This run uses the ASAP7 PDK with modified .lib files. The gates' delay, capacitance and power values were changed, so the results differ from those of the original ASAP7. The other PDK files (.lef, .gds, wire RC) are unchanged.

==> config.mk <==
export PLATFORM = asap7
export DESIGN_NAME = if_id_pipe_ctrl_flat
export DESIGN_NICKNAME = d
export VERILOG_FILES = /design/src/rtl/if_id_pipe_ctrl_pkg.sv /design/src/rtl/if_id_pipe_ctrl_if.sv /design/src/rtl/if_id_pipe_ctrl_pc_next_sel.sv /design/src/rtl/if_id_pipe_ctrl.sv /design/src/flat_wrapper.sv
export SDC_FILE = /design/constraint.sdc
export NUM_CORES = 1
export LEC_CHECK = 0
export BC_NLDM_LIB_FILES = /design/modified/asap7sc7p5t_AO_RVT_FF_nldm_211120.lib /design/modified/asap7sc7p5t_INVBUF_RVT_FF_nldm_220122.lib /design/modified/asap7sc7p5t_OA_RVT_FF_nldm_211120.lib /design/modified/asap7sc7p5t_SIMPLE_RVT_FF_nldm_211120.lib /design/modified/asap7sc7p5t_SEQ_RVT_FF_nldm_220123.lib
export BUFFER_PORTS_ARGS = -buffer_cell BUFx2_ASAP7_75t_R
export CAP_MARGIN = 15
export CORE_MARGIN = 1.2
export CORE_UTILIZATION = 40
export CORNER = BC
export CTS_BUF_LIST = BUFx8_ASAP7_75t_R
export DETAILED_ROUTE_END_ITERATION = 12
export HOLD_SLACK_MARGIN = 10.0
export PLACE_DENSITY = 0.68
export SYNTH_ARGS = -nofsm -noshare
export SYNTH_HDL_FRONTEND = slang
export SYNTH_SLANG_ARGS = --single-unit
==> constraint.sdc <==
# times in ps, capacitances in fF
create_clock -name clk -period 223 [get_ports clk]
set_input_delay 22.3 -clock clk [delete_from_list [all_inputs] [get_ports clk]]
set_output_delay 22.3 -clock clk [all_outputs]
set_load 0.5 [all_outputs]
==> src/rtl/if_id_pipe_ctrl_pkg.sv <==
// rtl/if_id_pipe_ctrl_pkg.sv - shared encodings for the IF/ID front-end pipeline control
package if_id_pipe_ctrl_pkg;

    // Next-PC source select
    localparam logic [1:0] PC_SRC_SEQ    = 2'b00;
    localparam logic [1:0] PC_SRC_BRANCH = 2'b01;
    localparam logic [1:0] PC_SRC_JUMP   = 2'b10;
    localparam logic [1:0] PC_SRC_HOLD   = 2'b11;

    // Front-end state as seen by debug
    typedef enum logic [1:0] {
        ST_RUN   = 2'b00,
        ST_STALL = 2'b01,
        ST_FLUSH = 2'b10
    } pipe_state_t;

    // sll $0,$0,0
    localparam logic [31:0] NOP_INSTR_DEFAULT = 32'h0000_0000;

    // Flush outranks stall; anything else is a normal run cycle
    function automatic pipe_state_t next_state(input logic if_flush, input logic pc_write);
        if (if_flush)
            return ST_FLUSH;
        else if (!pc_write)
            return ST_STALL;
        else
            return ST_RUN;
    endfunction

endpackage

==> src/rtl/if_id_pipe_ctrl_if.sv <==
// rtl/if_id_pipe_ctrl_if.sv - hazard requests, fetch/decode data and debug outputs of the front end
interface if_id_pipe_ctrl_if #(
    parameter int DATA_W = 32,
    parameter int CTRL_W = 10,
    parameter int CNT_W  = 16
);
    // Hazard-unit requests and fetch/decode inputs
    logic              pc_write;
    logic              if_id_write;
    logic              if_flush;
    logic              bubble_sel;
    logic [1:0]        pc_src;
    logic [DATA_W-1:0] branch_target;
    logic [DATA_W-1:0] jump_target;
    logic [DATA_W-1:0] imem_instr;
    logic [CTRL_W-1:0] id_ctrl_in;

    // Pipeline and debug outputs
    logic [DATA_W-1:0] pc;
    logic [DATA_W-1:0] if_id_instr;
    logic [DATA_W-1:0] if_id_pc4;
    logic              if_id_valid;
    logic [CTRL_W-1:0] id_ctrl_out;
    logic [1:0]        state;
    logic [CNT_W-1:0]  stall_cnt;
    logic [CNT_W-1:0]  flush_cnt;
    logic              stall_timeout;

    modport master (
        output pc_write, if_id_write, if_flush, bubble_sel, pc_src,
               branch_target, jump_target, imem_instr, id_ctrl_in,
        input  pc, if_id_instr, if_id_pc4, if_id_valid, id_ctrl_out,
               state, stall_cnt, flush_cnt, stall_timeout
    );

    modport slave (
        input  pc_write, if_id_write, if_flush, bubble_sel, pc_src,
               branch_target, jump_target, imem_instr, id_ctrl_in,
        output pc, if_id_instr, if_id_pc4, if_id_valid, id_ctrl_out,
               state, stall_cnt, flush_cnt, stall_timeout
    );

endinterface

==> src/rtl/if_id_pipe_ctrl_pc_next_sel.sv <==
// rtl/if_id_pipe_ctrl_pc_next_sel.sv - combinational next-PC mux over pc_src and pc_write
module if_id_pipe_ctrl_pc_next_sel
    import if_id_pipe_ctrl_pkg::*;
#(
    parameter int DATA_W = 32
) (
    input  logic [DATA_W-1:0] pc,
    input  logic              pc_write,
    input  logic [1:0]        pc_src,
    input  logic [DATA_W-1:0] branch_target,
    input  logic [DATA_W-1:0] jump_target,
    output logic [DATA_W-1:0] pc_plus4,
    output logic [DATA_W-1:0] pc_next
);

    // Sequential fetch address, wraps modulo 2^DATA_W
    assign pc_plus4 = pc + DATA_W'(4);

    // A stall freezes the PC regardless of pc_src; the reserved encoding also holds
    always_comb begin
        pc_next = pc;
        if (pc_write) begin
            case (pc_src)
                PC_SRC_SEQ:    pc_next = pc_plus4;
                PC_SRC_BRANCH: pc_next = branch_target;
                PC_SRC_JUMP:   pc_next = jump_target;
                default:       pc_next = pc;
            endcase
        end
    end

endmodule

==> src/rtl/if_id_pipe_ctrl.sv <==
// rtl/if_id_pipe_ctrl.sv - PC register, IF/ID register, ID/EX bubble mux, event counters and stall watchdog
module if_id_pipe_ctrl
    import if_id_pipe_ctrl_pkg::*;
#(
    parameter int                DATA_W    = 32,
    parameter int                CTRL_W    = 10,
    parameter logic [DATA_W-1:0] RESET_PC  = '0,
    parameter logic [DATA_W-1:0] NOP_INSTR = DATA_W'(NOP_INSTR_DEFAULT),
    parameter int                CNT_W     = 16,
    parameter int                MAX_STALL = 8
) (
    input  logic          clk,
    input  logic          rst_n,
    if_id_pipe_ctrl_if.slave bus
);

    // Run counter only needs to reach MAX_STALL; it parks there afterwards
    localparam int               RUN_W    = $clog2(MAX_STALL + 1);
    localparam logic [RUN_W-1:0] RUN_MAX  = RUN_W'(MAX_STALL);
    localparam logic [RUN_W-1:0] RUN_LAST = RUN_W'(MAX_STALL - 1);
    localparam logic [CNT_W-1:0] CNT_SAT  = {CNT_W{1'b1}};

    logic [DATA_W-1:0] pc_q;
    logic [DATA_W-1:0] pc_next;
    logic [DATA_W-1:0] pc_plus4;
    logic [DATA_W-1:0] instr_q;
    logic [DATA_W-1:0] pc4_q;
    logic              valid_q;
    pipe_state_t       state_q;
    logic [CNT_W-1:0]  stall_cnt_q;
    logic [CNT_W-1:0]  flush_cnt_q;
    logic [RUN_W-1:0]  run_q;
    logic              timeout_q;

    if_id_pipe_ctrl_pc_next_sel #(
        .DATA_W (DATA_W)
    ) u_pc_next_sel (
        .pc            (pc_q),
        .pc_write      (bus.pc_write),
        .pc_src        (bus.pc_src),
        .branch_target (bus.branch_target),
        .jump_target   (bus.jump_target),
        .pc_plus4      (pc_plus4),
        .pc_next       (pc_next)
    );

    // PC register; the hold case is folded into pc_next
    always_ff @(posedge clk or negedge rst_n) begin
        if (!rst_n)
            pc_q <= RESET_PC;
        else
            pc_q <= pc_next;
    end

    // IF/ID register: flush beats hold beats load
    always_ff @(posedge clk or negedge rst_n) begin
        if (!rst_n) begin
            instr_q <= NOP_INSTR;
            pc4_q   <= '0;
            valid_q <= 1'b0;
        end else if (bus.if_flush) begin
            instr_q <= NOP_INSTR;
            pc4_q   <= '0;
            valid_q <= 1'b0;
        end else if (bus.if_id_write) begin
            instr_q <= bus.imem_instr;
            pc4_q   <= pc_plus4;
            valid_q <= 1'b1;
        end
    end

    // Debug FSM: state reflects the request sampled on the previous edge
    always_ff @(posedge clk or negedge rst_n) begin
        if (!rst_n)
            state_q <= ST_RUN;
        else
            state_q <= next_state(bus.if_flush, bus.pc_write);
    end

    // Saturating stall/flush event counters; both may step in the same cycle
    always_ff @(posedge clk or negedge rst_n) begin
        if (!rst_n) begin
            stall_cnt_q <= '0;
            flush_cnt_q <= '0;
        end else begin
            if (!bus.pc_write && stall_cnt_q != CNT_SAT)
                stall_cnt_q <= stall_cnt_q + 1'b1;
            if (bus.if_flush && flush_cnt_q != CNT_SAT)
                flush_cnt_q <= flush_cnt_q + 1'b1;
        end
    end

    // Watchdog: timeout latches on the edge that completes MAX_STALL consecutive stalls
    always_ff @(posedge clk or negedge rst_n) begin
        if (!rst_n) begin
            run_q     <= '0;
            timeout_q <= 1'b0;
        end else if (bus.pc_write) begin
            run_q <= '0;
        end else begin
            if (run_q != RUN_MAX)
                run_q <= run_q + 1'b1;
            if (run_q == RUN_LAST)
                timeout_q <= 1'b1;
        end
    end

    assign bus.pc            = pc_q;
    assign bus.if_id_instr   = instr_q;
    assign bus.if_id_pc4     = pc4_q;
    assign bus.if_id_valid   = valid_q;
    assign bus.state         = state_q;
    assign bus.stall_cnt     = stall_cnt_q;
    assign bus.flush_cnt     = flush_cnt_q;
    assign bus.stall_timeout = timeout_q;

    // Control bubble into ID/EX is zero-latency
    assign bus.id_ctrl_out = bus.bubble_sel ? {CTRL_W{1'b0}} : bus.id_ctrl_in;

endmodule

==> src/flat_wrapper.sv <==
// flat-port wrapper written by rule: the top's interface ports become plain ports
module if_id_pipe_ctrl_flat import if_id_pipe_ctrl_pkg::*;
#(
    parameter int                DATA_W    = 32,
    parameter int                CTRL_W    = 10,
    parameter logic [DATA_W-1:0] RESET_PC  = '0,
    parameter logic [DATA_W-1:0] NOP_INSTR = DATA_W'(NOP_INSTR_DEFAULT),
    parameter int                CNT_W     = 16,
    parameter int                MAX_STALL = 8
)
  (clk, rst_n, bus_pc_write, bus_if_id_write, bus_if_flush, bus_bubble_sel, bus_pc_src, bus_branch_target, bus_jump_target, bus_imem_instr, bus_id_ctrl_in, bus_pc, bus_if_id_instr, bus_if_id_pc4, bus_if_id_valid, bus_id_ctrl_out, bus_state, bus_stall_cnt, bus_flush_cnt, bus_stall_timeout);
  if_id_pipe_ctrl_if #(.DATA_W(DATA_W), .CTRL_W(CTRL_W), .CNT_W(CNT_W)) bus_i ();
  input  logic clk;
  input  logic rst_n;
  input wire logic [$bits(bus_i.pc_write)-1:0] bus_pc_write;
  input wire logic [$bits(bus_i.if_id_write)-1:0] bus_if_id_write;
  input wire logic [$bits(bus_i.if_flush)-1:0] bus_if_flush;
  input wire logic [$bits(bus_i.bubble_sel)-1:0] bus_bubble_sel;
  input wire logic [$bits(bus_i.pc_src)-1:0] bus_pc_src;
  input wire logic [$bits(bus_i.branch_target)-1:0] bus_branch_target;
  input wire logic [$bits(bus_i.jump_target)-1:0] bus_jump_target;
  input wire logic [$bits(bus_i.imem_instr)-1:0] bus_imem_instr;
  input wire logic [$bits(bus_i.id_ctrl_in)-1:0] bus_id_ctrl_in;
  output wire logic [$bits(bus_i.pc)-1:0] bus_pc;
  output wire logic [$bits(bus_i.if_id_instr)-1:0] bus_if_id_instr;
  output wire logic [$bits(bus_i.if_id_pc4)-1:0] bus_if_id_pc4;
  output wire logic [$bits(bus_i.if_id_valid)-1:0] bus_if_id_valid;
  output wire logic [$bits(bus_i.id_ctrl_out)-1:0] bus_id_ctrl_out;
  output wire logic [$bits(bus_i.state)-1:0] bus_state;
  output wire logic [$bits(bus_i.stall_cnt)-1:0] bus_stall_cnt;
  output wire logic [$bits(bus_i.flush_cnt)-1:0] bus_flush_cnt;
  output wire logic [$bits(bus_i.stall_timeout)-1:0] bus_stall_timeout;
  assign bus_i.pc_write = bus_pc_write;
  assign bus_i.if_id_write = bus_if_id_write;
  assign bus_i.if_flush = bus_if_flush;
  assign bus_i.bubble_sel = bus_bubble_sel;
  assign bus_i.pc_src = bus_pc_src;
  assign bus_i.branch_target = bus_branch_target;
  assign bus_i.jump_target = bus_jump_target;
  assign bus_i.imem_instr = bus_imem_instr;
  assign bus_i.id_ctrl_in = bus_id_ctrl_in;
  assign bus_pc = bus_i.pc;
  assign bus_if_id_instr = bus_i.if_id_instr;
  assign bus_if_id_pc4 = bus_i.if_id_pc4;
  assign bus_if_id_valid = bus_i.if_id_valid;
  assign bus_id_ctrl_out = bus_i.id_ctrl_out;
  assign bus_state = bus_i.state;
  assign bus_stall_cnt = bus_i.stall_cnt;
  assign bus_flush_cnt = bus_i.flush_cnt;
  assign bus_stall_timeout = bus_i.stall_timeout;
  if_id_pipe_ctrl #(.DATA_W(DATA_W), .CTRL_W(CTRL_W), .RESET_PC(RESET_PC), .NOP_INSTR(NOP_INSTR), .CNT_W(CNT_W), .MAX_STALL(MAX_STALL)) u_core (.clk(clk), .rst_n(rst_n), .bus(bus_i));
endmodule
==> asap7_excerpts/config.mk <==
# Some lines of asap7/config.mk
# The design's config.mk overrides what is set with ?=.
export DONT_USE_CELLS          = *x1p*_ASAP7* *xp*_ASAP7*
export DONT_USE_CELLS          += SDF* ICG*
export IO_PLACER_H             ?= M4
export IO_PLACER_V             ?= M5
export PLACE_DENSITY ?= 0.60
export MIN_ROUTING_LAYER       ?= M2
export MIN_CLK_ROUTING_LAYER   ?= M4
export MAX_ROUTING_LAYER       ?= M7
==> asap7_excerpts/tech.lef <==
# Some lines of asap7/lef/asap7_tech_1x_201209.lef
LAYER M1
  TYPE ROUTING ;
  DIRECTION VERTICAL ;
  PITCH 0.036 ;
  WIDTH 0.018 ;
END M1
LAYER M2
  TYPE ROUTING ;
  DIRECTION HORIZONTAL ;
  WIDTH 0.018 ;
  PITCH 0.045 0.036 ;
END M2
LAYER M3
  TYPE ROUTING ;
  DIRECTION VERTICAL ;
  PITCH 0.036 ;
  WIDTH 0.018 ;
END M3
LAYER M4
  TYPE ROUTING ;
  DIRECTION HORIZONTAL ;
  PITCH 0.048 ;
  WIDTH 0.024 ;
END M4
LAYER M5
  TYPE ROUTING ;
  DIRECTION VERTICAL ;
  PITCH 0.048 ;
  WIDTH 0.024 ;
END M5
LAYER M6
  TYPE ROUTING ;
  DIRECTION HORIZONTAL ;
  PITCH 0.064 ;
  WIDTH 0.032 ;
END M6
LAYER M7
  TYPE ROUTING ;
  DIRECTION VERTICAL ;
  PITCH 0.064 ;
  WIDTH 0.032 ;
  TYPE ROUTING ;
  DIRECTION VERTICAL ;
END M7
# Some lines of asap7/lef/asap7sc7p5t_28_R_1x_220121a.lef
SITE asap7sc7p5t
  CLASS CORE ;
  SIZE 0.054 BY 0.270 ;
END asap7sc7p5t
==> asap7_excerpts/setRC.tcl <==
# Some lines of asap7/setRC.tcl
# Resistance in kohm and capacitance in fF, per um of wire. Final timing uses extracted values instead.
set_layer_rc -layer M2 -resistance 4.62311E-02 -capacitance 1.84542E-01
set_layer_rc -layer M3 -resistance 3.63251E-02 -capacitance 1.53955E-01
set_layer_rc -layer M4 -resistance 2.03083E-02 -capacitance 1.89434E-01
set_layer_rc -layer M5 -resistance 1.93005E-02 -capacitance 1.71593E-01
set_layer_rc -layer M6 -resistance 1.18619E-02 -capacitance 1.76146E-01
set_layer_rc -layer M7 -resistance 1.25311E-02 -capacitance 1.47030E-01
set_wire_rc -signal -resistance 3.23151E-02 -capacitance 1.73323E-01
set_wire_rc -clock -resistance 5.13971E-02 -capacitance 1.44549E-01
==> asap7_excerpts/modified/cells.lib <==
/* Modified .lib (not the original ASAP7 values) */
/* An excerpt, not the whole library; the values are the modified ones that the flow read. It holds,
   for a selection of cell families, the type with the most instances after synthesis (run 1). Some
   cells of the worst setup path after layout (run 1) are included. Delay tables are given for some
   arcs of that path, cut to the rows and columns near its slews and loads. Of an arc's conditions,
   only those that set its delay on the path are kept. Further tables are examples, with their first
   few index points only. All files have the units and conditions of the first. Other cells,
   attributes and tables are omitted. */
/* /design/modified/asap7sc7p5t_AO_RVT_FF_nldm_211120.lib (modified) */
library (asap7sc7p5t_AO_RVT_FF_nldm_211120) {
  delay_model : table_lookup;
  capacitive_load_unit (1,ff);
  leakage_power_unit : "1pW";
  time_unit : "1ps";
  voltage_unit : "1V";
  nom_voltage : 0.77;
  lu_table_template (delay_template_7x7_x1) {
    variable_1 : input_net_transition;
    variable_2 : total_output_net_capacitance;
  }
  cell (AO21x1_ASAP7_75t_R) {
    area : 0.08748;
    leakage_power () {
      value : 82.8353;
    }
    pin (Y) {
      direction : output;
      function : "(A1 * A2) + (B)";
      max_capacitance : 46.08;
    }
    pin (A1) {
      direction : input;
      capacitance : 0.545607;
    }
    pin (A2) {
      direction : input;
      capacitance : 0.558072;
    }
    pin (B) {
      direction : input;
      capacitance : 0.558327;
    }
  }
  cell (AOI22x1_ASAP7_75t_R) {
    area : 0.1458;
    pin (Y) {
      direction : output;
      function : "(!A1 * !B1) + (!A1 * !B2) + (!A2 * !B1) + (!A2 * !B2)";
      max_capacitance : 46.08;
      timing () {
        related_pin : "B1";
        timing_sense : negative_unate;
        timing_type : combinational;
        when : "(!A1 * A2 * B2)";
        cell_rise (delay_template_7x7_x1) {
          index_1 ("5, 10, 20, 40");
          index_2 ("0.72, 1.44");
          values ( \
            "9.71601, 11.6499", \
            "11.0004, 12.9396", \
            "13.1906, 15.3343", \
            "16.3749, 18.9282" \
          );
        }
      }
    }
    pin (A1) {
      direction : input;
      capacitance : 1.05504;
    }
    pin (A2) {
      direction : input;
      capacitance : 1.17476;
    }
    pin (B1) {
      direction : input;
      capacitance : 0.970807;
    }
    pin (B2) {
      direction : input;
      capacitance : 1.09873;
    }
  }
}
/* /design/modified/asap7sc7p5t_INVBUF_RVT_FF_nldm_220122.lib (modified) */
library (asap7sc7p5t_INVBUF_RVT_FF_nldm_211120) {
  lu_table_template (delay_template_7x7_x1) {
    variable_1 : input_net_transition;
    variable_2 : total_output_net_capacitance;
  }
  power_lut_template (power_template_7x7_x1) {
    variable_1 : input_transition_time;
    variable_2 : total_output_net_capacitance;
  }
  cell (BUFx2_ASAP7_75t_R) {
    area : 0.0729;
    leakage_power () {
      value : 64.3642;
    }
    pin (Y) {
      direction : output;
      function : "A";
      max_capacitance : 92.16;
      timing () {
        related_pin : "A";
        timing_sense : positive_unate;
        timing_type : combinational;
        cell_rise (delay_template_7x7_x1) {
          index_1 ("5, 10");
          index_2 ("1.44, 2.88, 5.76");
          values ( \
            "8.21312, 9.69331, 12.318", \
            "9.2, 10.6764, 13.3027" \
          );
        }
      }
    }
    pin (A) {
      direction : input;
      capacitance : 0.577042;
    }
  }
  cell (INVx1_ASAP7_75t_R) {
    area : 0.04374;
    leakage_power () {
      value : 31.9639;
    }
    pin (Y) {
      direction : output;
      function : "!A";
      max_capacitance : 46.08;
      timing () {
        related_pin : "A";
        timing_sense : negative_unate;
        timing_type : combinational;
        cell_rise (delay_template_7x7_x1) {
          index_1 ("5, 10");
          index_2 ("0.72, 1.44, 2.88");
          values ( \
            "3.1918, 4.40543, 6.78193", \
            "4.1001, 5.43889, 7.80468" \
          );
        }
      }
      internal_power () {
        related_pin : "A";
        rise_power (power_template_7x7_x1) {
          index_1 ("5, 10");
          index_2 ("0.72, 1.44, 2.88");
          values ( \
            "0.21856, 0.225096, 0.23046", \
            "0.210435, 0.214369, 0.218351" \
          );
        }
      }
    }
    pin (A) {
      direction : input;
      capacitance : 0.55381;
    }
  }
}
/* /design/modified/asap7sc7p5t_OA_RVT_FF_nldm_211120.lib (modified) */
library (asap7sc7p5t_OA_RVT_FF_nldm_211120) {
  lu_table_template (delay_template_7x7_x1) {
    variable_1 : input_net_transition;
    variable_2 : total_output_net_capacitance;
  }
  cell (OA211x2_ASAP7_75t_R) {
    area : 0.11664;
    leakage_power () {
      value : 120.857;
    }
    pin (Y) {
      direction : output;
      function : "(A1 * B * C) + (A2 * B * C)";
      max_capacitance : 92.16;
      timing () {
        related_pin : "A1";
        timing_sense : positive_unate;
        timing_type : combinational;
        cell_rise (delay_template_7x7_x1) {
          index_1 ("5, 10");
          index_2 ("1.44, 2.88");
          values ( \
            "11.2282, 12.9012", \
            "12.0516, 13.6691" \
          );
        }
      }
    }
    pin (A1) {
      direction : input;
      capacitance : 0.584459;
    }
    pin (A2) {
      direction : input;
      capacitance : 0.616053;
    }
    pin (B) {
      direction : input;
      capacitance : 0.471978;
    }
    pin (C) {
      direction : input;
      capacitance : 0.483042;
    }
  }
}
/* /design/modified/asap7sc7p5t_SIMPLE_RVT_FF_nldm_211120.lib (modified) */
library (asap7sc7p5t_SIMPLE_RVT_FF_nldm_250407) {
  lu_table_template (delay_template_7x7) {
    variable_1 : input_net_transition;
    variable_2 : total_output_net_capacitance;
  }
  power_lut_template (power_template_7x7) {
    variable_1 : input_transition_time;
    variable_2 : total_output_net_capacitance;
  }
  cell (AND2x2_ASAP7_75t_R) {
    area : 0.08748;
    cell_leakage_power : 94.1312;
    leakage_power () {
      value : 94.1312;
    }
    pin (Y) {
      direction : output;
      function : "(A * B)";
      max_capacitance : 92.16;
      timing () {
        related_pin : "A";
        timing_sense : positive_unate;
        timing_type : combinational;
        cell_rise (delay_template_7x7) {
          index_1 ("5, 10");
          index_2 ("1.44, 2.88");
          values ( \
            "12.021, 14.0794", \
            "12.8234, 14.8798" \
          );
        }
      }
    }
    pin (A) {
      direction : input;
      capacitance : 0.531595;
    }
    pin (B) {
      direction : input;
      capacitance : 0.54239;
    }
  }
  cell (NAND2x1_ASAP7_75t_R) {
    area : 0.08748;
    cell_leakage_power : 83.9762;
    leakage_power () {
      value : 83.9762;
    }
    pin (Y) {
      direction : output;
      function : "(!A) + (!B)";
      max_capacitance : 46.08;
      timing () {
        related_pin : "A";
        timing_sense : negative_unate;
        timing_type : combinational;
        cell_rise (delay_template_7x7) {
          index_1 ("5, 10");
          index_2 ("0.72, 1.44, 2.88");
          values ( \
            "7.21209, 9.0742, 12.6938", \
            "8.7364, 10.6096, 14.2539" \
          );
        }
      }
      internal_power () {
        related_pin : "B";
        rise_power (power_template_7x7) {
          index_1 ("5, 10");
          index_2 ("0.72, 1.44");
          values ( \
            "0.256402, 0.28033", \
            "0.233854, 0.254614" \
          );
        }
      }
    }
    pin (A) {
      direction : input;
      capacitance : 1.0574;
    }
    pin (B) {
      direction : input;
      capacitance : 1.05894;
    }
  }
  cell (NOR2x1_ASAP7_75t_R) {
    area : 0.08748;
    cell_leakage_power : 57.7999;
    leakage_power () {
      value : 57.7999;
    }
    pin (Y) {
      direction : output;
      function : "(!A * !B)";
      max_capacitance : 46.08;
      timing () {
        related_pin : "A";
        timing_sense : negative_unate;
        timing_type : combinational;
        cell_rise (delay_template_7x7) {
          index_1 ("5, 10, 20");
          index_2 ("0.72, 1.44, 2.88");
          values ( \
            "6.24663, 7.9858, 11.3874", \
            "7.36866, 9.16334, 12.5819", \
            "8.8142, 10.9539, 14.7526" \
          );
        }
      }
    }
    pin (A) {
      direction : input;
      capacitance : 1.1657;
    }
    pin (B) {
      direction : input;
      capacitance : 1.18148;
    }
  }
  cell (OR3x1_ASAP7_75t_R) {
    area : 0.08748;
    cell_leakage_power : 68.4383;
    leakage_power () {
      value : 68.4383;
    }
    pin (Y) {
      direction : output;
      function : "(A) + (B) + (C)";
      max_capacitance : 46.08;
    }
    pin (A) {
      direction : input;
      capacitance : 0.817119;
    }
    pin (B) {
      direction : input;
      capacitance : 0.766484;
    }
    pin (C) {
      direction : input;
      capacitance : 0.807835;
    }
  }
  cell (OR4x1_ASAP7_75t_R) {
    area : 0.10206;
    pin (Y) {
      direction : output;
      function : "(A) + (B) + (C) + (D)";
      max_capacitance : 46.08;
      timing () {
        related_pin : "A";
        timing_sense : positive_unate;
        timing_type : combinational;
        cell_fall (delay_template_7x7) {
          index_1 ("20, 40, 80");
          index_2 ("0.72, 1.44, 2.88");
          values ( \
            "24.6902, 27.469, 32.0221", \
            "29.4213, 32.2981, 36.933", \
            "36.5259, 39.3799, 44.0005" \
          );
        }
      }
    }
    pin (A) {
      direction : input;
      capacitance : 0.821163;
    }
    pin (B) {
      direction : input;
      capacitance : 0.767056;
    }
    pin (C) {
      direction : input;
      capacitance : 0.765418;
    }
    pin (D) {
      direction : input;
      capacitance : 0.788054;
    }
  }
  cell (OR4x2_ASAP7_75t_R) {
    area : 0.11664;
    pin (Y) {
      direction : output;
      function : "(A) + (B) + (C) + (D)";
      max_capacitance : 92.16;
      timing () {
        related_pin : "B";
        timing_sense : positive_unate;
        timing_type : combinational;
        cell_fall (delay_template_7x7) {
          index_1 ("10, 20, 40, 80");
          index_2 ("1.44, 2.88");
          values ( \
            "29.9011, 33.0798", \
            "31.9551, 35.1271", \
            "36.2558, 39.4398", \
            "43.1455, 46.4437" \
          );
        }
      }
    }
    pin (A) {
      direction : input;
      capacitance : 0.821191;
    }
    pin (B) {
      direction : input;
      capacitance : 0.767463;
    }
    pin (C) {
      direction : input;
      capacitance : 0.764604;
    }
    pin (D) {
      direction : input;
      capacitance : 0.787144;
    }
  }
  cell (OR5x2_ASAP7_75t_R) {
    area : 0.13122;
    pin (Y) {
      direction : output;
      function : "(A) + (B) + (C) + (D) + (E)";
      max_capacitance : 92.16;
      timing () {
        related_pin : "D";
        timing_sense : positive_unate;
        timing_type : combinational;
        cell_fall (delay_template_7x7) {
          index_1 ("10, 20, 40");
          index_2 ("1.44, 2.88, 5.76");
          values ( \
            "38.039, 41.5181, 47.0674", \
            "39.6398, 43.1122, 48.6659", \
            "42.4853, 45.9463, 51.4985" \
          );
        }
      }
    }
    pin (A) {
      direction : input;
      capacitance : 0.709079;
    }
    pin (B) {
      direction : input;
      capacitance : 0.653179;
    }
    pin (C) {
      direction : input;
      capacitance : 0.650692;
    }
    pin (D) {
      direction : input;
      capacitance : 0.650537;
    }
    pin (E) {
      direction : input;
      capacitance : 0.703004;
    }
  }
  cell (TIEHIx1_ASAP7_75t_R) {
    area : 0.04374;
    cell_leakage_power : 0.959979;
    leakage_power () {
      value : 0.959979;
    }
    pin (H) {
      direction : output;
      function : "1";
    }
  }
  cell (XNOR2x2_ASAP7_75t_R) {
    area : 0.16038;
    cell_leakage_power : 199.131;
    leakage_power () {
      value : 199.131;
    }
    pin (Y) {
      direction : output;
      function : "(A * B) + (!A * !B)";
      max_capacitance : 92.16;
      timing () {
        related_pin : "A";
        timing_sense : non_unate;
        timing_type : combinational;
        cell_rise (delay_template_7x7) {
          index_1 ("5, 10, 20");
          index_2 ("1.44, 2.88");
          values ( \
            "12.6485, 14.0316", \
            "13.3533, 14.7397", \
            "14.5869, 15.9715" \
          );
        }
      }
    }
    pin (A) {
      direction : input;
      capacitance : 0.919904;
    }
    pin (B) {
      direction : input;
      capacitance : 0.862189;
    }
  }
}
/* /design/modified/asap7sc7p5t_SEQ_RVT_FF_nldm_220123.lib (modified) */
library (asap7sc7p5t_SEQ_RVT_FF_nldm_220123) {
  lu_table_template (delay_template_7x7) {
    variable_1 : input_net_transition;
    variable_2 : total_output_net_capacitance;
  }
  power_lut_template (passive_power_template_7x1) {
    variable_1 : input_transition_time;
  }
  cell (DFFASRHQNx1_ASAP7_75t_R) {
    area : 0.37908;
    leakage_power () {
      value : 196.391;
    }
    pin (QN) {
      direction : output;
      function : "IQN";
      max_capacitance : 46.08;
      timing () {
        related_pin : "CLK";
        timing_sense : non_unate;
        timing_type : rising_edge;
        cell_fall (delay_template_7x7) {
          index_1 ("5, 10");
          index_2 ("1.44, 2.88");
          values ( \
            "37.6099, 43.4836", \
            "39.0394, 44.9139" \
          );
        }
      }
    }
    pin (CLK) {
      direction : input;
      capacitance : 0.483026;
      internal_power () {
        when : "(!D * !RESETN * !SETN * !QN)";
        rise_power (passive_power_template_7x1) {
          index_1 ("5, 10");
          values ( \
            "0.38802, 0.382406" \
          );
        }
      }
    }
    pin (D) {
      direction : input;
      capacitance : 0.598492;
    }
    pin (RESETN) {
      direction : input;
      capacitance : 0.770793;
    }
    pin (SETN) {
      direction : input;
      capacitance : 1.11788;
    }
    ff (IQN,IQNN) {
      clear : "!SETN";
      clocked_on : "CLK";
      next_state : "!D";
      preset : "!RESETN";
    }
  }
}
The following results are with the modified .lib, not the original.
[Use of the excerpt's cells after synthesis (run 1)]
Instances and area
  INVx1: number 143, area 6.255 um^2
  DFFASRHQNx1: number 136, area 51.555 um^2
  NAND2x1: number 75, area 6.561 um^2
  AO21x1: number 58, area 5.074 um^2
  BUFx2: number 47, area 3.426 um^2
  OA211x2: number 44, area 5.132 um^2
  NOR2x1: number 33, area 2.887 um^2
  AND2x2: number 29, area 2.537 um^2
  OR3x1: number 26, area 2.274 um^2
  XNOR2x2: number 21, area 3.368 um^2
  OR4x1: number 21, area 2.143 um^2
  AOI22x1: number 15, area 2.187 um^2
  OR4x2: number 3, area 0.350 um^2
  OR5x2: number 2, area 0.262 um^2
  TIEHIx1: number 1, area 0.044 um^2
  other types (16): number 152, area 17.336 um^2
  all cells: number 806, area 111.391 um^2

[Worst setup path after layout (run 1), arc by arc]
Loads are pin plus wire capacitance. Wire resistance can move a delay away from a plain table lookup.
Start of the path
  path type: register -> register
  launch clock arrival: 30.5 ps
Arc by arc
  DFFASRHQNx1: arc CLK->QN, edges rise->fall, input wire delay 0.0 ps, slew at the input 8.8 ps, load 2.19 fF, cell delay 41.7 ps
  OR5x2: arc D->Y, edges fall->fall, input wire delay 0.2 ps, slew at the input 22.0 ps, load 3.95 fF, cell delay 45.3 ps
  OR4x2: arc B->Y, edges fall->fall, input wire delay 0.5 ps, slew at the input 20.9 ps, load 1.54 fF, cell delay 32.3 ps
  OR5x2: arc A->Y, edges fall->fall, input wire delay 0.1 ps, slew at the input 11.9 ps, load 6.18 fF, cell delay 41.9 ps
  OR4x1: arc A->Y, edges fall->fall, input wire delay 1.0 ps, slew at the input 27.1 ps, load 1.04 fF, cell delay 27.6 ps
  AOI22x1: arc B1->Y, edges fall->rise, input wire delay 0.1 ps, slew at the input 11.6 ps, load 0.69 fF, cell delay 11.2 ps
End of the path
  arrival time: 232.4 ps
  data required time: 238.8 ps
  slack: 6.5 ps

The following results are with the modified .lib, not the original.
==> run_results.csv, run 1 <==
group,metric,value,unit
worst_hold_path,hp-class,"in -> async",
power,vdd_drop_max,9778,uV
timing,rsz0062_at_grt,"false",
route,detailroute.wirelength.m3,1.432,mm
synth,synthesis.area_per_instance,0.1382,um2
clocking,cts-htree-levels,4,
route,routedLengthm2,1.094,mm
synth,netlist_instances,806,
worst_setup_path,arrival_time_worst_endpoint,232,ps
die,core,273.9,um2
worst_setup_path,worstSetupEndpointType,"register",
timing,max_freq,4618,MHz
synth,post_synth_num_cell_types,31,
placed_design,dp_cells,1317,
route,ant_nets,0,
clocking,cts_inserted_buffers,17,
finish,nets,1403,
placed_design,place_hpwl,2.300,mm
finish,syn_to_final_growth,35.79,%
run_status,run_status,"finished clean",
power,cellLeakagePower,71.69,nW
synth,ys_ff_latch,136,
timing,final.setup.tns,0,ps
worst_setup_path,path_max_fanout,6,
clocking,clk_path_buf_depth,2,
die,placement_rows,61,
power,cellPowerDensity,23690,nW/um2
timing,max-slew-margin-rel,0.6532,
timing,layout_min_cycle_time,216.5,ps
finish,fraction_of_layout_cells_with_a_size_suffix_above_1,0.4339,
clocking,tritoncts,"done",
die,die_h,19.09,um
finish,area_used_by_multi_input_combinational_logic,50.11,um2
finish,fillCellCount,1449,
synth,synthArstFlopShare,1.000,
clocking,clkLatencyLatePin,31,ps
worst_setup_path,critical_path_class,"reg -> reg",
synth,synth_compound_area_frac,0.2169,
placed_design,routabilityCongestion,0.5863,
route,dr_wl_m4,419,um
synth,synth_sequential_area_ratio,0.4628,
synth,synthAdderAreaFrac,0,
synth,combinational_family_with_the_most_area_after_synthesis,"compound AO/OA/AOI/OAI gates",
global_route,grt_pass1_wl,4.691,mm
clocking,cts_repair_resize_count,0,
run,max_cap_violations,0,
route,drt-wirelength-per-cell,2.157,um
die,floorplan.die_area,364.3,um2
clocking,cts-root-buf,"BUFx8_ASAP7_75t_R",
die,ioPinCount,256,
synth,commonest_cells_post_synth,"143 x INVx1_ASAP7_75t_R, 136 x DFFASRHQNx1_ASAP7_75t_R, 75 x NAND2x1_ASAP7_75t_R",
global_route,total_gr_overflow,0,
route,vias_per_cell,6.730,
worst_setup_path,critical_path_required,239,ps
synth,yosys.area.top_type_share,0.4628,
finish,fin_util,0.5522,
placed_design,dpl-instance-area,140.2,um2
synth,ys_top_cells_by_area,"DFFASRHQNx1_ASAP7_75t_R 46%, NAND2x1_ASAP7_75t_R 5.9%, INVx1_ASAP7_75t_R 5.6%, OA211x2_ASAP7_75t_R 4.6%, AO21x1_ASAP7_75t_R 4.6%",
timing,fin_crit_sh,0.9711,
route,drtIter0Drc,190,
global_route,grtUsageTotal,0.1008,
global_route,via_count_of_the_first_global_routing_pass,8745,
route,drc_errors,0,
synth,yosysWarningCount,1,
die,starting_density_of_the_core,0.4066,
route,routed_wl,3.071,mm
finish,seqCellArea,51.55,um2
timing,total_count_of_max_transition_violations_in_the_final_report,0,
finish,antenna_cells,0,
synth,xor_xnor_fraction_of_synth_area,0.03312,
timing,finClkSkew,3.213,ps
route,vias_after_detailed_routing,9584,
timing,tightestPinTransition,111.0,ps
route,first_pass_iters,3,
global_route,grt_start_max_net_pins,67,
die,fp.dieW,19.09,um
timing,hold_viol_final,0,
clocking,clkSlewWorstSetupHoldPaths,9,ps
placed_design,buffer_ports.inserted,255,
finish,final_cell_area,151.3,um2
finish,layout.cells.non_filler,1424,
synth,ys_flop_type,"DFFASRHQNx1_ASAP7_75t_R",
worst_setup_path,critical_path.startpoint_type,"register",
clocking,cts.sinks,136,
synth,yosys.cell_count.top_type,"INVx1_ASAP7_75t_R",
timing,setup-violations-final,0,
synth,synthSimpleGateAreaFrac,0.1999,
synth,netlist_area_pre_place,111.4,um2
synth,synth_largest_area_cell,"DFFASRHQNx1_ASAP7_75t_R",
==> logic make-up (layout without fill, tap and decap cells) <==
group                     after synthesis  count (layout)
and+or+nand+nor                       241             241
buffers and inverters                 190             551
other                                   1             136
DFF                                   136             136
AOI/OAI and AO/OA                     215             215
xor gates and xnor gates               23              23
==> per-layer routing <==
metal / track usage / part of all wire
M5: 0.02555 / 0.040
M6: 0 / 0
M2: 0.2293 / 0.36
M7: 0 / 0
M4: 0.04591 / 0.14
M3: 0.1957 / 0.47
==> cells in the final DEF (no fill, tap or decap), types with 13 or more instances in the layout <==
cell type                instances
AND2x2_ASAP7_75t_R              29
AND3x1_ASAP7_75t_R              15
AO21x1_ASAP7_75t_R              58
AO32x1_ASAP7_75t_R              18
AOI22x1_ASAP7_75t_R             15
BUFx2_ASAP7_75t_R              330
BUFx3_ASAP7_75t_R               44
BUFx8_ASAP7_75t_R               17
DFFASRHQNx1_ASAP7_75t_R        136
INVx1_ASAP7_75t_R              143
NAND2x1_ASAP7_75t_R             75
NOR2x1_ASAP7_75t_R              33
OA211x2_ASAP7_75t_R             44
OA21x2_ASAP7_75t_R              32
OAI21x1_ASAP7_75t_R             13
OR2x2_ASAP7_75t_R               17
OR3x1_ASAP7_75t_R               26
OR4x1_ASAP7_75t_R               21
OR5x1_ASAP7_75t_R               16
TIEHIx1_ASAP7_75t_R            136
XNOR2x2_ASAP7_75t_R             21
==> sequential cells by signal, indices dropped and copies added, names as in the netlist <==
name / cells
u_core.bus.if_id_instr: 32
u_core.bus.if_id_pc4: 32
u_core.bus.pc: 32
u_core.bus.flush_cnt: 16
u_core.bus.stall_cnt: 16
u_core.run_q: 4
u_core.bus.state: 2
u_core.bus.if_id_valid: 1
u_core.bus.stall_timeout: 1
==> worst paths after layout <==
path,startpoint,to,slack (ps),cells after the start
max in group asynchronous,rst_n,u_core.bus.if_id_pc4[5]$_DFFE_PN0P_,184,4
min,rst_n,u_core.bus.flush_cnt[9]$_DFFE_PN0P_,11,4
min reg2reg,u_core.bus.if_id_pc4[26]$_DFFE_PN0P_,u_core.bus.if_id_pc4[26]$_DFFE_PN0P_,33,1
min in group clk,bus_jump_target[29],u_core.bus.pc[29]$_DFFE_PN0P_,12,4
max,u_core.bus.flush_cnt[3]$_DFFE_PN0P_,u_core.bus.flush_cnt[14]$_DFFE_PN0P_,6,5
max reg2reg,u_core.bus.flush_cnt[3]$_DFFE_PN0P_,u_core.bus.flush_cnt[14]$_DFFE_PN0P_,6,5
==> power breakdown <==
group	leakage, nW	total [mW]	internal (mW)	switching (mW)
combinational	52.5	1.29	0.822	0.467
sequential	15.9	1.25	1.10	0.149
clock	3.24	1.04	0.629	0.411
==> metrics by stage <==
step	setup slack [ps]	total power, mW	hold WS [ps]
5_1_grt	1.054	3.684	10.71
3_3_place_gp	11.05	2.511	24.36
4_1_cts	7.345	3.600	10.18
2_1_floorplan	-8.146	2.009	6.580
3_5_place_dp	10.21	2.517	25.13
6_report	6.455	3.583	10.93
==> timing repair <==
action                                 4_1_cts  5_1_grt
setup buffers                                0        0
hold buffers                                74        1
endpoints found under the hold margin       58        1
==> final cells by class <==
| class | instances | area share |
|---|---|---|
| clock buffer | 17 | 0.01966 |
| clock inverter | 15 | 0.01754 |
| inverter | 143 | 0.04135 |
| multi-input combinational | 479 | 0.3313 |
| sequential | 136 | 0.3409 |
| tap | 122 | 0.02352 |
| tie | 136 | 0.03933 |
| timing repair buffer | 376 | 0.1864 |
==> critical path: stages, from the launching register on <==
cell and delay, ps:
DFFASRHQNx1_ASAP7_75t_R 42, OR5x2_ASAP7_75t_R 45, OR4x2_ASAP7_75t_R 32, OR5x2_ASAP7_75t_R 42
OR4x1_ASAP7_75t_R 28, AOI22x1_ASAP7_75t_R 11
Power figures use the tool's default switching activity.
==> run 2: changes to the inputs <==
--- a/config.mk
+++ b/config.mk
@@ -14,7 +14,7 @@
 export CTS_BUF_LIST = BUFx8_ASAP7_75t_R
 export DETAILED_ROUTE_END_ITERATION = 12
 export HOLD_SLACK_MARGIN = 10.0
-export PLACE_DENSITY = 0.68
+export PLACE_DENSITY = 0.65
 export SYNTH_ARGS = -nofsm -noshare
 export SYNTH_HDL_FRONTEND = slang
 export SYNTH_SLANG_ARGS = --single-unit
==> constraint.sdc (replaced) <==
# times in ps, capacitances in fF
create_clock -name clk -period 220 [get_ports clk]
set_input_delay 22 -clock clk [delete_from_list [all_inputs] [get_ports clk]]
set_output_delay 22 -clock clk [all_outputs]
set_load 0.5 [all_outputs]
The following results are with the modified .lib, not the original.
==> run_results.csv, run 2 (synthesis results as in run 1) <==
group,metric,value,unit
route,routed_wl,3.064,mm
worst_setup_path,path_max_fanout,6,
worst_setup_path,arrival_time_worst_endpoint,228,ps
timing,total_count_of_max_transition_violations_in_the_final_report,0,
die,core,273.9,um2
timing,max_freq,4712,MHz
placed_design,place_hpwl,2.281,mm
global_route,grt_pass1_wl,4.698,mm
route,drt-wirelength-per-cell,2.146,um
finish,seqCellArea,51.55,um2
placed_design,dp_cells,1319,
finish,antenna_cells,0,
power,vdd_drop_max,9842,uV
die,placement_rows,61,
timing,max-slew-margin-rel,0.7238,
placed_design,routabilityCongestion,0.5724,
route,vias_per_cell,6.711,
worst_setup_path,critical_path.startpoint_type,"register",
finish,layout.cells.non_filler,1428,
timing,setup-violations-final,0,
route,routedLengthm2,1.153,mm
finish,final_cell_area,152.7,um2
power,cellPowerDensity,24280,nW/um2
die,ioPinCount,256,
timing,tightestPinTransition,88.40,ps
clocking,cts_inserted_buffers,17,
clocking,tritoncts,"done",
global_route,grtUsageTotal,0.1009,
placed_design,detailedPlace.worstSlack,12.83,ps
global_route,total_gr_overflow,0,
global_route,grt_start_max_net_pins,55,
clocking,cts-htree-levels,4,
route,detailroute.wirelength.m3,1.454,mm
timing,layout_min_cycle_time,212.2,ps
finish,fin_util,0.5575,
timing,hold_viol_final,0,
die,die_h,19.09,um
finish,area_used_by_multi_input_combinational_logic,50.11,um2
worst_setup_path,critical_path_required,236,ps
run_status,run_status,"finished clean",
route,vias_after_detailed_routing,9583,
clocking,cts.sinks,136,
finish,fillCellCount,1508,
timing,fin_crit_sh,0.9647,
finish,syn_to_final_growth,37.09,%
clocking,clkLatencyLatePin,32,ps
route,drc_errors,0,
timing,finClkSkew,3.458,ps
timing,final.setup.worst_slack,7.772,ps
clocking,clkSlewWorstSetupHoldPaths,10,ps
placed_design,buffer_ports.inserted,255,
global_route,via_count_of_the_first_global_routing_pass,8758,
route,first_pass_iters,4,
worst_hold_path,hp-class,"in -> reg",
route,ant_nets,0,
route,dr_wl_m4,337,um
worst_setup_path,worstSetupEndpointType,"register",
die,floorplan.die_area,364.3,um2
run,max_cap_violations,0,
timing,hold_ws,10.64,ps
finish,final_common_cell,"BUFx2_ASAP7_75t_R",
placed_design,dpl-instance-area,140.3,um2
finish,layout.cells.most_common_list,"332 x BUFx2_ASAP7_75t_R, 143 x INVx1_ASAP7_75t_R, 136 x DFFASRHQNx1_ASAP7_75t_R, 136 x TIEHIx1_ASAP7_75t_R, 75 x NAND2x1_ASAP7_75t_R",
finish,fraction_of_layout_cells_with_a_size_suffix_above_1,0.4357,
power,cellLeakagePower,72.15,nW
clocking,cts_repair_resize_count,0,
worst_setup_path,critical_path_class,"reg -> reg",
timing,rsz0062_at_grt,"false",
die,fp.dieW,19.09,um
clocking,cts-root-buf,"BUFx8_ASAP7_75t_R",
clocking,clk_path_buf_depth,2,
die,starting_density_of_the_core,0.4066,
finish,nets,1407,
route,drtIter0Drc,207,
-- run 2: final timing paths --
kind / start / to / slack [ps] / cells past startpoint
min in group asynchronous: rst_n / u_core.bus.flush_cnt[7]$_DFFE_PN0P_ / 15 / 5
max: u_core.bus.pc[15]$_DFFE_PN0P_ / u_core.bus.pc[30]$_DFFE_PN0P_ / 8 / 5
min reg2reg: u_core.bus.if_id_pc4[20]$_DFFE_PN0P_ / u_core.bus.if_id_pc4[20]$_DFFE_PN0P_ / 33 / 1
max reg2reg: u_core.bus.pc[15]$_DFFE_PN0P_ / u_core.bus.pc[30]$_DFFE_PN0P_ / 8 / 5
min: bus_jump_target[4] / u_core.bus.pc[4]$_DFFE_PN0P_ / 11 / 4
max in group asynchronous: rst_n / u_core.bus.if_id_instr[29]$_DFFE_PN0P_ / 167 / 5
-- run 2: cell type report --
type | instances | share of cell area
Timing Repair Buffer | 380 | 0.1864
Tie cell | 136 | 0.03895
Sequential cell | 136 | 0.3376
Multi-Input combinational cell | 479 | 0.3281
Clock buffer | 18 | 0.02062
Clock inverter | 14 | 0.02406
Inverter | 143 | 0.04096
Tap cell | 122 | 0.02330
-- run 2: repair_timing --
item	CTS	global route
setup buffers	0	0
hold buffers	77	0
endpoints found under the hold margin	52	0
-- run 2: power by group --
group	internal (mW)	switching, mW
Combinational	0.846	0.485
Clock	0.679	0.438
Sequential	1.12	0.142
Total	2.64	1.06
-- run 2: routing by layer --
metal,vias up,part of all wire,GRT usage
M5,0,0.039,0.02689
M4,137,0.11,0.03737
M2,5187,0.38,0.2319
M1,3576,-,-
M6,0,0,0
M3,683,0.47,0.1994
M7,-,0,0
-- run 2: critical path: stages, from the launching register on --
cell and delay (ps):
DFFASRHQNx1_ASAP7_75t_R 50, OR5x1_ASAP7_75t_R 32, OR3x1_ASAP7_75t_R 35, OR5x1_ASAP7_75t_R 45
AO21x1_ASAP7_75t_R 23, AOI22x1_ASAP7_75t_R 11
-- run 2: per-stage QoR --
step	power [mW]	TNS, ps
6_report	3.708	0
5_1_grt	3.815	0
4_1_cts	3.725	0
3_5_place_dp	2.567	0
3_3_place_gp	2.562	0
2_1_floorplan	2.037	-21.68
==> run 3: changes to the inputs <==
--- a/config.mk
+++ b/config.mk
@@ -14,7 +14,7 @@
 export CTS_BUF_LIST = BUFx8_ASAP7_75t_R
 export DETAILED_ROUTE_END_ITERATION = 12
 export HOLD_SLACK_MARGIN = 10.0
-export PLACE_DENSITY = 0.65
+export PLACE_DENSITY = 0.76
 export SYNTH_ARGS = -nofsm -noshare
 export SYNTH_HDL_FRONTEND = slang
 export SYNTH_SLANG_ARGS = --single-unit
The following results are with the modified .lib, not the original.
==> run_results.csv, run 3 (synthesis results as in run 1) <==
group,metric,value,unit
route,first_pass_iters,4,
timing,setup-violations-final,0,
worst_setup_path,worstSetupEndpointType,"register",
global_route,via_count_of_the_first_global_routing_pass,8960,
finish,syn_to_final_growth,35.58,%
placed_design,buffer_ports.inserted,255,
timing,finClkSkew,3.128,ps
timing,hold_viol_final,0,
timing,tightestPinTransition,94.27,ps
power,combPwrFrac,0.368,
finish,area_used_by_multi_input_combinational_logic,50.11,um2
clocking,postCtsSetupBuffers,0,
power,netSwitchingFraction,0.2894,
worst_setup_path,critical_path.cell_chain,"OR5x1, OR3x1, BUFx3, OR3x1, AO21x1, AOI22x1",
placed_design,routabilityCongestion,0.5906,
power,power_switching,1.064,mW
clocking,clkSlewWorstSetupHoldPaths,9,ps
clocking,clk_path_buf_depth,2,
placed_design,dp_cells,1317,
power,seq_power_share,0.343,
worst_setup_path,critical_path.startpoint_type,"register",
worst_setup_path,critPathBufInv,1,
finish,layout.cells.non_filler,1418,
route,ant_nets,0,
finish,final_common_cell,"BUFx2_ASAP7_75t_R",
clocking,cts.sinks,136,
global_route,total_gr_overflow,0,
finish,fraction_of_layout_cells_with_a_size_suffix_above_1,0.4306,
run,max_cap_violations,0,
clocking,cts_inserted_buffers,17,
finish,fillCellCount,1432,
finish,fin_util,0.5513,
route,drtIter0Drc,325,
power,clock_power_share,0.288,
timing,rsz0062_at_grt,"false",
timing,fin_crit_sh,0.9556,
power,cellPowerDensity,24330,nW/um2
worst_hold_path,hp-class,"in -> reg",
route,dr_wl_m4,509,um
finish,antenna_cells,0,
global_route,grt_pass1_wl,4.827,mm
clocking,tritoncts,"done",
route,routedLengthm2,1.040,mm
route,vias_per_cell,6.872,
power,vdd_drop_max,12150,uV
worst_setup_path,regToRegSetupSlack,10,ps
global_route,grtUsageTotal,0.1041,
worst_setup_path,timing.critical_path.slowest_cell_delay,45,ps
worst_setup_path,critPathMostFrequentCell,"OR3x1_ASAP7_75t_R",
die,ioPinCount,256,
die,fp.dieW,19.09,um
route,drc_errors,0,
timing,max_freq,4757,MHz
die,core,273.9,um2
worst_setup_path,critical_path_class,"reg -> reg",
clocking,cts-root-buf,"BUFx8_ASAP7_75t_R",
placed_design,place_hpwl,2.355,mm
clocking,cts-htree-levels,4,
die,placement_rows,61,
worst_setup_path,critical_path.slowest_cell,"OR5x1_ASAP7_75t_R",
timing,layout_min_cycle_time,210.2,ps
power,cellLeakagePower,71.72,nW
run_status,run_status,"finished clean",
worst_setup_path,arrival_time_worst_endpoint,226,ps
power,cellInternalPower,2.611,mW
timing,total_count_of_max_transition_violations_in_the_final_report,0,
clocking,clkLatencyLatePin,31,ps
die,starting_density_of_the_core,0.4066,
finish,layout.cells.most_common_list,"324 x BUFx2_ASAP7_75t_R, 144 x INVx1_ASAP7_75t_R, 136 x DFFASRHQNx1_ASAP7_75t_R, 136 x TIEHIx1_ASAP7_75t_R, 75 x NAND2x1_ASAP7_75t_R",
worst_setup_path,critical_path_required,235,ps
finish,nets,1397,
timing,max-slew-margin-rel,0.7054,
power,report.power.total,3.675,mW
worst_setup_path,path_max_fanout,7,
route,detailroute.wirelength.m3,1.536,mm
worst_setup_path,critical-path-top-delay-family,"simple AND/OR/NAND/NOR gates",
die,floorplan.die_area,364.3,um2
route,vias_after_detailed_routing,9744,
route,drt-wirelength-per-cell,2.253,um
global_route,grt_start_max_net_pins,65,
die,die_h,19.09,um
finish,seqCellArea,51.55,um2
route,routed_wl,3.195,mm
run 3: cell count changes in the layout (fill, tap and decap cells not counted):
cell | previous run | this run
BUFx2_ASAP7_75t_R | 332 | 324
INVx6_ASAP7_75t_R | 0 | 3
BUFx3_ASAP7_75t_R | 47 | 45
CKINVDCx5p33_ASAP7_75t_R | 4 | 2
CKINVDCx8_ASAP7_75t_R | 4 | 2
BUFx24_ASAP7_75t_R | 0 | 1
BUFx6f_ASAP7_75t_R | 1 | 0
BUFx8_ASAP7_75t_R | 18 | 17
CKINVDCx6p67_ASAP7_75t_R | 2 | 1
INVx1_ASAP7_75t_R | 143 | 144
INVx4_ASAP7_75t_R | 0 | 1
INVx5_ASAP7_75t_R | 4 | 5
run 3: power by group through the flow:
stage               Combinational, mW  Clock (mW)  Sequential (mW)
floorplan                       0.752           0             1.29
CTS                              1.35        1.07             1.26
global route                     1.41        1.10             1.27
finish                           1.35        1.06             1.26
global placement                 1.30           0             1.27
detailed placement               1.31           0             1.27
run 3: final cells by class:
cell class | count | area share
Clock buffer | 17 | 0.01969
Tap cell | 122 | 0.02356
Sequential cell | 136 | 0.3414
Clock inverter | 15 | 0.01738
Inverter | 143 | 0.04142
Multi-Input combinational cell | 479 | 0.3318
Tie cell | 136 | 0.03939
Timing Repair Buffer | 370 | 0.1854
run 3: layer usage:
metal | vias to the layer above | track usage | share of wire
M1 | 3556 | - | -
M2 | 5215 | 0.2263 | 0.33
M3 | 836 | 0.2086 | 0.48
M4 | 137 | 0.05295 | 0.16
M5 | 0 | 0.02322 | 0.034
M6 | 0 | 0 | 0
M7 | - | 0 | 0
run 3: what timing repair did:
action,CTS,global route
hold buffers,69,0
endpoints found under the hold margin,75,0
gates resized for setup,0,0
run 3: path summary, 6_finish.rpt:
path / start / cells after the start / to
max in group asynchronous: rst_n / 4 / u_core.bus.if_id_pc4[2]$_DFFE_PN0P_
setup reg to reg: u_core.bus.pc[6]$_DFFE_PN0P_ / 6 / u_core.bus.pc[31]$_DFFE_PN0P_
min in group asynchronous: rst_n / 3 / u_core.bus.flush_cnt[14]$_DFFE_PN0P_
setup / recovery: u_core.bus.pc[6]$_DFFE_PN0P_ / 6 / u_core.bus.pc[31]$_DFFE_PN0P_
hold reg to reg: u_core.bus.if_id_pc4[20]$_DFFE_PN0P_ / 1 / u_core.bus.if_id_pc4[20]$_DFFE_PN0P_
hold / removal: bus_jump_target[24] / 5 / u_core.bus.pc[24]$_DFFE_PN0P_
run 3: through the flow:
| step | setup slack [ps] | setup TNS, ps | area, um2 | hold WS, ps |
|---|---|---|---|---|
| detailed placement | 13.71 | 0 | 140.4 | 29.27 |
| floorplan | -11.15 | -21.68 | 117.3 | 6.280 |
| finish | 9.765 | 0 | 151.0 | 11.67 |
| global route | 6.877 | 0 | 151.0 | 10.43 |
| global placement | 15.70 | 0 | 140.4 | 29.36 |
| CTS | 12.42 | 0 | 151.0 | 10.50 |
run 3: worst reg2reg max path, stage delays in order, from the launching register on:
cell                     delay (ps)
DFFASRHQNx1_ASAP7_75t_R          40
OR5x1_ASAP7_75t_R                45
OR3x1_ASAP7_75t_R                31
BUFx3_ASAP7_75t_R                14
OR3x1_ASAP7_75t_R                31
AO21x1_ASAP7_75t_R               23
AOI22x1_ASAP7_75t_R              11
